File: config.mk
export PLATFORM = ihp-sg13g2
export DESIGN_NAME = gate_bist_flat
export DESIGN_NICKNAME = d
export VERILOG_FILES = /design/src/rtl/gate_bist_if.sv /design/src/rtl/gate_bist.sv /design/src/flat_wrapper.sv
export SDC_FILE = /design/constraint.sdc
export NUM_CORES = 1
export LEC_CHECK = 0
export ABC_AREA = 1
export BUFFER_PORTS_ARGS = -buffer_cell sg13g2_buf_4
export CORE_AREA = 18 18 81 84
export CTS_CLUSTER_SIZE = 4
export DETAILED_ROUTE_END_ITERATION = 7
export DIE_AREA = 0 0 99 102
export GPL_ROUTABILITY_DRIVEN = 0
export PLACE_DENSITY = 0.68
export SKIP_LAST_GASP = 1
export SLEW_MARGIN = 20
export SYNTH_ARGS = -nofsm -noshare
export SYNTH_HDL_FRONTEND = slang
export SYNTH_SLANG_ARGS = --single-unit
File: constraint.sdc
create_clock -name clk -period 0.9 [get_ports clk]
set_input_delay 0.18 -clock clk [delete_from_list [all_inputs] [get_ports clk]]
set_output_delay 0.18 -clock clk [all_outputs]
set_load 0.05 [all_outputs]
File: src/rtl/gate_bist_if.sv
// Signal bundle between gate_bist and its controller/gate side.
// Handshake: start is a level request that is honoured only while the engine is idle.
// busy covers the driven vectors, done pulses for one cycle, and the results hold until the next accepted start.
interface gate_bist_if;
    logic       start;
    logic       a;
    logic       b;
    logic       y;
    logic       busy;
    logic       done;
    logic       pass;
    logic [2:0] err_cnt;
    logic [1:0] err_vec;

    modport master (
        output start, y,
        input  a, b, busy, done, pass, err_cnt, err_vec
    );

    modport slave (
        input  start, y,
        output a, b, busy, done, pass, err_cnt, err_vec
    );
endinterface

File: src/rtl/gate_bist.sv
// Built-in self-test for a two-input gate: walks {a,b} through 00..11, holds each vector HOLD_CYCLES, and checks y.
// Define GATE_BIST_STOP_ON_FAIL_EN to end a run on the first mismatch.
module gate_bist #(
    parameter logic [3:0] EXPECTED    = 4'b1000,
    parameter int         HOLD_CYCLES = 50
) (
    input  logic        clk,
    input  logic        rst,
    gate_bist_if.slave  bus,
    output logic [1:0]  dbg_state
);
    localparam int              CW        = $clog2(HOLD_CYCLES + 1);
    localparam logic [CW-1:0]   HOLD_LOAD = CW'(HOLD_CYCLES);
`ifdef GATE_BIST_STOP_ON_FAIL_EN
    localparam bit STOP_ON_FAIL = 1'b1;
`else
    localparam bit STOP_ON_FAIL = 1'b0;
`endif

    typedef enum logic [1:0] {IDLE = 2'd0, RUN = 2'd1, DONE = 2'd2} state_t;

    state_t          state;
    logic [CW-1:0]   hold_cnt;
    logic [1:0]      vec;
    logic            busy_q;
    logic            done_q;
    logic            pass_q;
    logic [2:0]      err_cnt_q;
    logic [1:0]      err_vec_q;

    logic            mismatch;
    logic [2:0]      err_next;
    logic            last_sample;

    // The hold counter counts down from HOLD_CYCLES; the edge at which it reads 1 ends the vector.
    always_comb begin
        mismatch    = (bus.y != EXPECTED[vec]);
        err_next    = (mismatch && err_cnt_q != 3'd4) ? err_cnt_q + 3'd1 : err_cnt_q;
        last_sample = (vec == 2'b11) || (STOP_ON_FAIL && mismatch);
    end

    always_ff @(posedge clk) begin
        if (rst) begin
            state     <= IDLE;
            hold_cnt  <= '0;
            vec       <= 2'b00;
            busy_q    <= 1'b0;
            done_q    <= 1'b0;
            pass_q    <= 1'b0;
            err_cnt_q <= 3'd0;
            err_vec_q <= 2'b00;
        end else begin
            done_q <= 1'b0;
            case (state)
                IDLE: begin
                    if (bus.start) begin
                        state     <= RUN;
                        busy_q    <= 1'b1;
                        vec       <= 2'b00;
                        pass_q    <= 1'b0;
                        err_cnt_q <= 3'd0;
                        err_vec_q <= 2'b00;
                        hold_cnt  <= HOLD_LOAD;
                    end
                end
                RUN: begin
                    if (hold_cnt == CW'(1)) begin
                        err_cnt_q <= err_next;
                        if (mismatch && err_cnt_q == 3'd0) begin
                            err_vec_q <= vec;
                        end
                        if (last_sample) begin
                            state    <= DONE;
                            busy_q   <= 1'b0;
                            done_q   <= 1'b1;
                            pass_q   <= (err_next == 3'd0);
                            vec      <= 2'b00;
                            hold_cnt <= '0;
                        end else begin
                            vec      <= vec + 2'b01;
                            hold_cnt <= HOLD_LOAD;
                        end
                    end else begin
                        hold_cnt <= hold_cnt - CW'(1);
                    end
                end
                DONE: begin
                    state <= IDLE;
                end
                default: begin
                    state <= IDLE;
                end
            endcase
        end
    end

    assign bus.a       = vec[1];
    assign bus.b       = vec[0];
    assign bus.busy    = busy_q;
    assign bus.done    = done_q;
    assign bus.pass    = pass_q;
    assign bus.err_cnt = err_cnt_q;
    assign bus.err_vec = err_vec_q;
    assign dbg_state   = state;
endmodule

File: src/flat_wrapper.sv
// flat-port wrapper written by rule: the top's interface ports become plain ports
module gate_bist_flat 
#(
    parameter logic [3:0] EXPECTED    = 4'b1000,
    parameter int         HOLD_CYCLES = 50
)
  (clk, rst, dbg_state, bus_start, bus_y, bus_a, bus_b, bus_busy, bus_done, bus_pass, bus_err_cnt, bus_err_vec);
  gate_bist_if bus_i ();
  input  logic clk;
  input  logic rst;
  output logic [1:0] dbg_state;
  input wire logic [$bits(bus_i.start)-1:0] bus_start;
  input wire logic [$bits(bus_i.y)-1:0] bus_y;
  output wire logic [$bits(bus_i.a)-1:0] bus_a;
  output wire logic [$bits(bus_i.b)-1:0] bus_b;
  output wire logic [$bits(bus_i.busy)-1:0] bus_busy;
  output wire logic [$bits(bus_i.done)-1:0] bus_done;
  output wire logic [$bits(bus_i.pass)-1:0] bus_pass;
  output wire logic [$bits(bus_i.err_cnt)-1:0] bus_err_cnt;
  output wire logic [$bits(bus_i.err_vec)-1:0] bus_err_vec;
  assign bus_i.start = bus_start;
  assign bus_i.y = bus_y;
  assign bus_a = bus_i.a;
  assign bus_b = bus_i.b;
  assign bus_busy = bus_i.busy;
  assign bus_done = bus_i.done;
  assign bus_pass = bus_i.pass;
  assign bus_err_cnt = bus_i.err_cnt;
  assign bus_err_vec = bus_i.err_vec;
  gate_bist #(.EXPECTED(EXPECTED), .HOLD_CYCLES(HOLD_CYCLES)) u_core (.clk(clk), .rst(rst), .bus(bus_i), .dbg_state(dbg_state));
endmodule
==> results of run 1 <==
## final cells by class
| type | instances | area, um2 | area share, % |
|---|---|---|---|
| clock inverter | 2 | 10.89 | 0.4277 |
| timing repair buffer | 57 | 571.5 | 22.45 |
| tie | 18 | 130.6 | 5.132 |
| multi-input combinational | 85 | 816.5 | 32.07 |
| inverter | 13 | 78.02 | 3.065 |
| clock buffer | 5 | 45.36 | 1.782 |
| sequential | 18 | 892.7 | 35.07 |
## cell usage in the layout (no fill, tap or decap), drive strengths merged
| master | instances |
|---|---|
| buf | 62 |
| nand2 | 26 |
| a21oi | 19 |
| tiehi | 18 |
| dfrbpq | 18 |
| inv | 15 |
| nand3 | 12 |
| o21ai | 10 |
| nor2 | 9 |
| nor3 | 3 |
| nor2b | 1 |
| nand4 | 1 |
| nand3b | 1 |
| a21o | 1 |
| nor4 | 1 |
| nand2b | 1 |
## synth_stat cells
cell type | instances | area (um2)
nand3_1 | 12 | 108.9
nand3b_1 | 1 | 12.70
dfrbpq_1 | 18 | 881.8
a21oi_1 | 19 | 172.4
nand2_1 | 23 | 166.9
nor2b_2 | 1 | 12.70
buf_1 | 1 | 7.258
nor4_1 | 1 | 10.89
inv_2 | 1 | 7.258
a21o_1 | 1 | 12.70
inv_4 | 1 | 10.89
nor2_1 | 6 | 43.55
nand2_2 | 3 | 32.66
o21ai_1 | 10 | 90.72
nand4_1 | 1 | 10.89
tiehi | 1 | 7.258
nor2_2 | 3 | 32.66
inv_1 | 11 | 59.88
nand2b_1 | 1 | 9.072
nor3_1 | 3 | 27.22
## per-stage QoR
stage / instances / hold slack [ns] / setup WS [ns] / power (mW)
3_3_place_gp: 175 / 0.2980 / -0.03923 / 1.396
2_1_floorplan: 135 / 0.2327 / -0.09367 / 1.309
4_1_cts: 188 / 0.1358 / -0.07900 / 1.722
6_report: 198 / 0.1381 / -0.1153 / 1.754
3_5_place_dp: 175 / 0.2993 / -0.1419 / 1.406
5_1_grt: 198 / 0.1277 / -0.1872 / 1.836
## how the worst max path moves through the flow
stage	end	start	depth (start not counted)	slack, ns
5_1_grt	u_core.bus.pass	u_core.hold_cnt[0]	8	-0.19
3_5_place_dp	u_core.hold_cnt[5]	u_core.hold_cnt[1]	6	-0.14
6_report	u_core.hold_cnt[5]	u_core.dbg_state[0]	9	-0.12
2_1_floorplan	u_core.hold_cnt[4]	u_core.dbg_state[0]	7	-0.09
3_3_place_gp	u_core.hold_cnt[4]	u_core.dbg_state[0]	7	-0.04
4_1_cts	u_core.hold_cnt[1]	u_core.hold_cnt[0]	9	-0.08
## state kept, by name, summed over array words and instances, names as in the netlist
signal	count
u_core.vec	2
u_core.bus.err_cnt	3
u_core.bus.busy	1
u_core.bus.err_vec	2
u_core.bus.done	1
u_core.bus.pass	1
u_core.hold_cnt	6
u_core.dbg_state	2
## power groups by stage
stage	clock (mW)	sequential (mW)	combinational, mW
2_1_floorplan	0	1.20	0.109
3_3_place_gp	0	1.17	0.230
3_5_place_dp	0	1.17	0.238
4_1_cts	0.312	1.15	0.260
5_1_grt	0.353	1.15	0.332
6_report	0.305	1.15	0.297
## metal layers
metal | vias up | share of wire, % | global-route usage, %
Metal5 | - | 0 | 0
Metal4 | 0 | 2.7 | 0.1881
Metal3 | 19 | 34 | 7.581
Metal2 | 450 | 63 | 16.36
Metal1 | 550 | - | -
## worst register-to-register path, stage delays in order (launching register included)
cell	delay [ns]
dfrbpq_2	0.21
inv_4	0.03
nor2_2	0.13
buf_1	0.12
nand2_2	0.07
o21ai_1	0.06
buf_2	0.11
nand2_1	0.06
nand2_1	0.04
a21oi_1	0.05
## kinds of logic after synthesis
family	count (synthesis)	synth area share [%]
and+or+nand+nor	55	27.24
AOI/OAI and AO/OA	30	16.05
DFF	18	51.32
buffers and inverters	14	4.963
other	1	0.4224
## what timing repair did
action	4_1_cts	5_1_grt
setup buffers	7	12
pin swaps	12	19
endpoints found under the setup margin	15	18
resized for setup	8	16
cloned	0	0
hold buffers	0	0
==> flow_summary.toml, run 1 <==
[run_status]
status = "complete, but fails checks"
violations = "negative setup slack"

[setup_path]
critPathBufInv = 3
path_max_fanout = 6
crit_type = "reg -> reg"
endpoint_kind = "register"
r2r.worst_path.cells = 9
worst_r2r_startpoint = "u_core.dbg_state[0]"
crit_top_cell = "nand2_1"
worstReg2RegEnd = "u_core.hold_cnt[5]"
crit_slowest_cell = "dfrbpq_2"
arrival_ns = 1.09
worst_path_dominant_cell_family = "simple AND/OR/NAND/NOR gates"
regToRegSetupSlack_ns = -0.12
slowest_delay_ns = 0.21
crit_required_ns = 0.97
startpoint_type = "register"
path_cells = "inv_4 -> nor2_2 -> buf_1 -> nand2_2 -> o21ai_1 -> buf_2 -> nand2_1 -> nand2_1 -> a21oi_1"

[pwr]
p_per_area_nw_per_um2 = 689.1
seqPwrFrac_pct = 65.6
swShare_pct = 21.74
p_comb_share_pct = 16.9
p_int_mw = 1.373
leakagePower_nw = 102.5
p_switching_mw = 0.3814
pwr-share-clk_pct = 17.4
peakVddDrop_mv = 10.65

[cells_and_area]
stdcell_area_um2 = 2546
fillers = 232
area_growth_syn_to_layout_pct = 48.15
fin_util_pct = 63.48
fin_nets = 202
drive_gt1_share_pct = 28.28
antenna_cells = 0

[routing]
wl_metal2_um = 2410
wl_metal3_um = 1306
drt_pass1_iterations = 4
viasPerCell = 5.146
route.detailed.drc = 0
drt_iter0_markers = 82
via_count = 1019
detail-route-antenna-nets = 0
wirelength_um = 3820
avgRoutedWirePerCell_um = 19.29
wl_metal4_um = 103

[synthesis]
syn_avg_cell_area_um2 = 14.56
ys_seq_elements = 18
syn_area_um2 = 1718
yosys_warnings = 1
syn-instance-count = 118
ys_seq_area_share_pct = 51.32
ys_types = 20

[timing]
fin_ws_ns = -0.1153
tns_ns = -1.074
setup_viol = 16
slew_violations = 0
finalClockSkew_ns = 0.009161
min_period_ns = 1.015
slew_headroom_pct = 91.42
rsz0062_at_grt = "true"
drv_fanout = 0
fin_crit_sh_pct = 112.8
fmax_mhz = 984.9
hold_viol = 0
worstMarginPinSlew_ns = 0.2153

[place]
hpwl_um = 2874
port_buffers = 15
placed_cell_area_um2 = 2255

[clock_network]
path_clk_slew_ns = 0.06
cts_inserted_buffers = 5
clockBufferDepth = 2
clkSinkCount = 18
cts-root-buf = "buf_2"
clkLatencyLatePin_ns = 0.20
cts.htree.levels = 2
cts_tree = "built"

[die]
coreArea_um2 = 4010
ios = 16
fp.dieW_um = 99
num_rows = 17
die_h_um = 102
nWellTaps = 0
initial_utilization_pct = 42.85
dieArea_um2 = 10100

[hold_path]
hold_depth = 2
min_to = "u_core.dbg_state[0]"
min_from = "rst"
min_path_type = "in -> reg"

[grt]
grt_pass1_vias = 1012
antenna_found_initial = 0
grt_pass1_wl_um = 6343
grt_overflow = 0
grt_usage_pct = 5.799
grt_max_degree = 9

[run]
cap_viol_max_count = 0
(Power assumes the default switching activity.)
==> run 2: changes to the inputs <==
- SETUP_SLACK_MARGIN: unset -> 0.3
==> run 2 against run 1 <==
  * Register-to-register slack improved by 0.03 ns
  * The flow still finishes with violations (negative setup slack)
  * Sequential share of layout area fell by 2.5 points
  * Maximum frequency up 3.3%
  * Critical path depth fell by 1
  * Global-route usage is 0.57 points lower
  * Die area did not move
  * Worst setup slack better by 0.033 ns
  * Total power grew 1.6%
  * Worst hold slack improved by 0.0098 ns
  * Clock power about the same
  * Non-clock buffer count is 8 higher
==> flow_summary.toml, run 2 (synthesized netlist as in run 1, its figures left out) <==
[grt]
grt_pass1_vias = 970
top_usage_layer = "Metal2"
grt_overflow = 0
grt_usage_pct = 5.225
grt_util_metal4_pct = 0.2821
grt_max_degree = 9
antenna_found_initial = 0
use_metal2_pct = 14.90
use_metal3_pct = 6.615
grt_pass1_wl_um = 5788

[cells_and_area]
multi_input_area_um2 = 803.8
final_cell_mix = "buf_1 (39), tiehi (18), nand2_1 (17)"
stdcell_area_um2 = 2783
fin_util_pct = 69.41
seq_area_um2 = 905.4
final_common_cell = "buf_1"
fillers = 193
regMostFlops = "u_core.hold_cnt"
area_growth_syn_to_layout_pct = 61.99
final_cells = 207
antenna_cells = 0
drive_gt1_share_pct = 33.82
largest_reg_flops = 6
fin_nets = 210

[setup_path]
crit_required_ns = 0.97
crit_type = "reg -> reg"
r2r.worst_path.cells = 8
endpoint_kind = "register"
path_max_fanout = 5
startpoint_type = "register"
arrival_ns = 1.06

[timing]
rsz0062_at_grt = "true"
hold_ws_ns = 0.1479
fin_ws_ns = -0.08263
fmax_mhz = 1018
slew_violations = 0
tns_ns = -0.5372
finalClockSkew_ns = 0.009010
drv_fanout = 0
hold_viol = 0
slew_headroom_pct = 93.66
fin_crit_sh_pct = 109.2
min_period_ns = 0.9826
worstMarginPinSlew_ns = 0.1588
setup_viol = 15

[die]
dieArea_um2 = 10100
coreArea_um2 = 4010
initial_utilization_pct = 42.85
die_h_um = 102
fp.dieW_um = 99
num_rows = 17
nWellTaps = 0
ios = 16

[clock_network]
cts_hold_buf = 0
clkLatencyLatePin_ns = 0.19
cts-root-buf = "buf_2"
clkSinkCount = 18
cts.htree.levels = 2
path_clk_slew_ns = 0.06
clockBufferDepth = 2
cts_inserted_buffers = 5
cts_tree = "built"

[place]
port_buffers = 15
dp_cells = 176
placed_cell_area_um2 = 2270
dp_slack_ns = -0.1046
hpwl_um = 2719

[pwr]
leakagePower_nw = 99.80
p_comb_share_pct = 17.8
p_per_area_nw_per_um2 = 640.2
seqPwrFrac_pct = 64.9
p_switching_mw = 0.3707
p_int_mw = 1.411
peakVddDrop_mv = 5.185
finalPower_mw = 1.782
swShare_pct = 20.81
pwr-share-clk_pct = 17.3

[run]
cap_viol_max_count = 0

[run_status]
status = "complete, but fails checks"
violations = "negative setup slack"

[routing]
detail-route-antenna-nets = 0
wl_metal4_um = 170
viasPerCell = 4.952
drt_pass1_iterations = 4
avgRoutedWirePerCell_um = 17.09
route.detailed.drc = 0
via_count = 1025
wirelength_um = 3538
wl_metal3_um = 1128
drt_iter0_markers = 50
wl_metal2_um = 2237

[hold_path]
hold_depth = 2
min_path_type = "in -> reg"
==> run 2: changes by cell type in the layout (fill, tap and decap cells not counted), moves of 3 or more <==
cell,before,now
buf_8,3,15
buf_4,14,4
dfrbpq_1,12,5
dfrbpq_2,6,13
buf_1,36,39
buf_2,9,12
inv_1,13,10
inv_2,1,4
==> run 2: routing by layer <==
| metal | part of all wire [%] | up-vias |
|---|---|---|
| Metal5 | 0.057 | - |
| Metal4 | 4.8 | 2 |
| Metal3 | 32 | 28 |
| Metal2 | 63 | 427 |
| Metal1 | - | 568 |
==> run 2: final timing paths <==
| path | to | from | slack (ns) |
|---|---|---|---|
| setup / recovery | u_core.hold_cnt[3] | u_core.dbg_state[0] | -0.08 |
| hold / removal | u_core.hold_cnt[5] | rst | 0.15 |
| setup reg to reg | u_core.hold_cnt[3] | u_core.dbg_state[0] | -0.08 |
| hold reg to reg | u_core.bus.pass | u_core.bus.pass | 0.33 |
==> run 2: power groups by stage <==
stage	registers, mW	clock network [mW]	logic, mW
floorplan	1.20	0	0.110
global placement	1.17	0	0.235
detailed placement	1.17	0	0.241
CTS	1.16	0.317	0.292
global route	1.16	0.361	0.351
finish	1.16	0.308	0.317
==> run 2: final cells by class <==
cell class / count / area share (%)
inverter: 13 / 2.999
tie: 18 / 4.694
clock inverter: 2 / 0.3911
timing repair buffer: 65 / 28.62
clock buffer: 6 / 1.890
sequential: 18 / 32.53
multi-input combinational: 85 / 28.88
==> run 2: worst max-delay path, cell delays in order, from the launching register on <==
cell	delay [ns]
dfrbpq_2	0.21
inv_4	0.03
nor2_2	0.12
buf_1	0.10
buf_1	0.06
buf_2	0.07
nand3_1	0.11
o21ai_1	0.11
a21oi_1	0.05
==> run 2: what timing repair did <==
| item | in CTS | in global routing |
|---|---|---|
| pin swaps | 15 | 12 |
| resized for setup | 39 | 8 |
| endpoints found under the setup margin | 30 | 30 |
| setup buffers | 13 | 10 |
==> run 3: changes to the inputs <==
- PLACE_DENSITY: 0.68 -> 0.65
- SLEW_MARGIN: 20 -> 10
- clock period: 0.9 -> 1 ns (I/O delays scaled with it)
==> run 3 against run 2 <==
  * The run still ends with negative setup slack unresolved
  * Die area stayed put
  * Sequential share of layout area is 0.69 points higher
  * Total power is 9.3% lower
  * Clock power is 6.5% lower
  * Worst setup slack better by 0.075 ns
  * Non-clock buffer count is 8 lower
  * Critical path depth is 1 lower
  * Flip-flop and latch count stayed put
  * Sequential power is 9% lower
==> flow_summary.toml, run 3 (synthesized netlist as in run 1, its figures left out) <==
[run_status]
status = "complete, but fails checks"
violations = "negative setup slack"

[die]
fp.dieW_um = 99
nWellTaps = 0
num_rows = 17
die_h_um = 102
dieArea_um2 = 10100
ios = 16
coreArea_um2 = 4010
initial_utilization_pct = 42.85

[setup_path]
path_max_fanout = 4
startpoint_type = "register"
endpoint_kind = "register"
path_cells = "nor2_2 -> nand3_1 -> buf_1 -> nor2b_2 -> buf_8 -> nand3_1 -> a21oi_1"
crit_slowest_cell = "dfrbpq_1"
crit_top_cell = "nand3_1"
slowest_delay_ns = 0.20
arrival_ns = 1.08
worst_path_dominant_cell_family = "simple AND/OR/NAND/NOR gates"
critPathBufInv = 2
crit_type = "reg -> reg"
crit_required_ns = 1.07

[pwr]
p_per_area_nw_per_um2 = 590.6
finalPower_mw = 1.616
leakagePower_nw = 101.3
peakVddDrop_mv = 4.497

[cells_and_area]
fin_util_pct = 68.24
stdcell_area_um2 = 2736
fin_nets = 202
regMostFlops = "u_core.hold_cnt"
antenna_cells = 0
area_growth_syn_to_layout_pct = 59.24
largest_reg_flops = 6
fillers = 202
final_cells = 199
final_common_cell = "buf_1"
drive_gt1_share_pct = 37.69
final_cell_mix = "buf_1 (29), nand2_1 (18), tiehi (18)"

[routing]
via_count = 1021
route.detailed.drc = 0
viasPerCell = 5.131
wl_metal4_um = 126
wirelength_um = 3851
avgRoutedWirePerCell_um = 19.35
wl_metal3_um = 1305
wl_metal2_um = 2418
detail-route-antenna-nets = 0
drt_pass1_iterations = 4
drt_iter0_markers = 107

[timing]
fmax_mhz = 992.5
slew_violations = 0
fin_crit_sh_pct = 100.8
worstMarginPinSlew_ns = 0.2445
drv_fanout = 0
hold_ws_ns = 0.1535
hold_viol = 0
setup_viol = 2
tns_ns = -0.009512
rsz0062_at_grt = "true"
slew_headroom_pct = 90.25
fin_ws_ns = -0.007521
min_period_ns = 1.008
finalClockSkew_ns = 0.01106

[clock_network]
clkSinkCount = 18
path_clk_slew_ns = 0.07
cts_inserted_buffers = 5
cts_hold_buf = 0
clockBufferDepth = 2
cts_tree = "built"
cts.htree.levels = 2
cts-root-buf = "buf_2"
clkLatencyLatePin_ns = 0.19

[grt]
grt_pass1_vias = 977
grt_overflow = 0
grt_max_degree = 9
antenna_found_initial = 0
grt_pass1_wl_um = 6264
grt_usage_pct = 5.820

[place]
dp_slack_ns = -0.02660
dp_cells = 161
placed_cell_area_um2 = 2157
port_buffers = 15
hpwl_um = 2569

[run]
cap_viol_max_count = 0

[hold_path]
min_path_type = "in -> reg"
run 3: cell count changes in the layout (fill, tap and decap cells not counted), moves of 2 or more:
cell	delta
inv_2	-3
buf_2	+3
inv_1	+2
dfrbpq_2	+2
a21oi_1	-3
nor2_2	+2
buf_1	-10
dfrbpq_1	-2
a21oi_2	+3
nor2_1	-2
run 3: power breakdown:
group	switching, mW	total (mW)	internal (mW)
combinational	0.153	0.280	0.126
sequential	0.0228	1.05	1.03
clock	0.171	0.288	0.117
total	0.347	1.62	1.27
run 3: final cells by class:
class	instances	area, um2	area share [%]
sequential	18	909.0	33.22
multi-input combinational	85	812.9	29.71
timing repair buffer	57	736.6	26.92
tie	18	130.6	4.775
inverter	13	83.46	3.050
clock buffer	6	52.62	1.923
clock inverter	2	10.89	0.3979
run 3: metal layers:
layer   GRT usage, %  share of wire [%]  vias up
Metal5             0                  0        -
Metal4             0                3.3        0
Metal3         7.321                 34       30
Metal2         16.97                 63      437
Metal1             -                  -      554
run 3: what timing repair did:
item,4_1_cts,5_1_grt
hold endpoints to repair,0,0
setup buffers,24,6
pin swaps,21,8
setup endpoints to repair,30,30
gates resized for setup,39,17
run 3: final timing paths:
kind / depth (start not counted) / slack, ns / to / from
min: 2 / 0.15 / u_core.bus.err_cnt[0] / rst
max reg2reg: 7 / -0.008 / u_core.bus.err_cnt[2] / u_core.hold_cnt[1]
min reg2reg: 2 / 0.34 / u_core.bus.pass / u_core.bus.pass
max: 7 / -0.008 / u_core.bus.err_cnt[2] / u_core.hold_cnt[1]
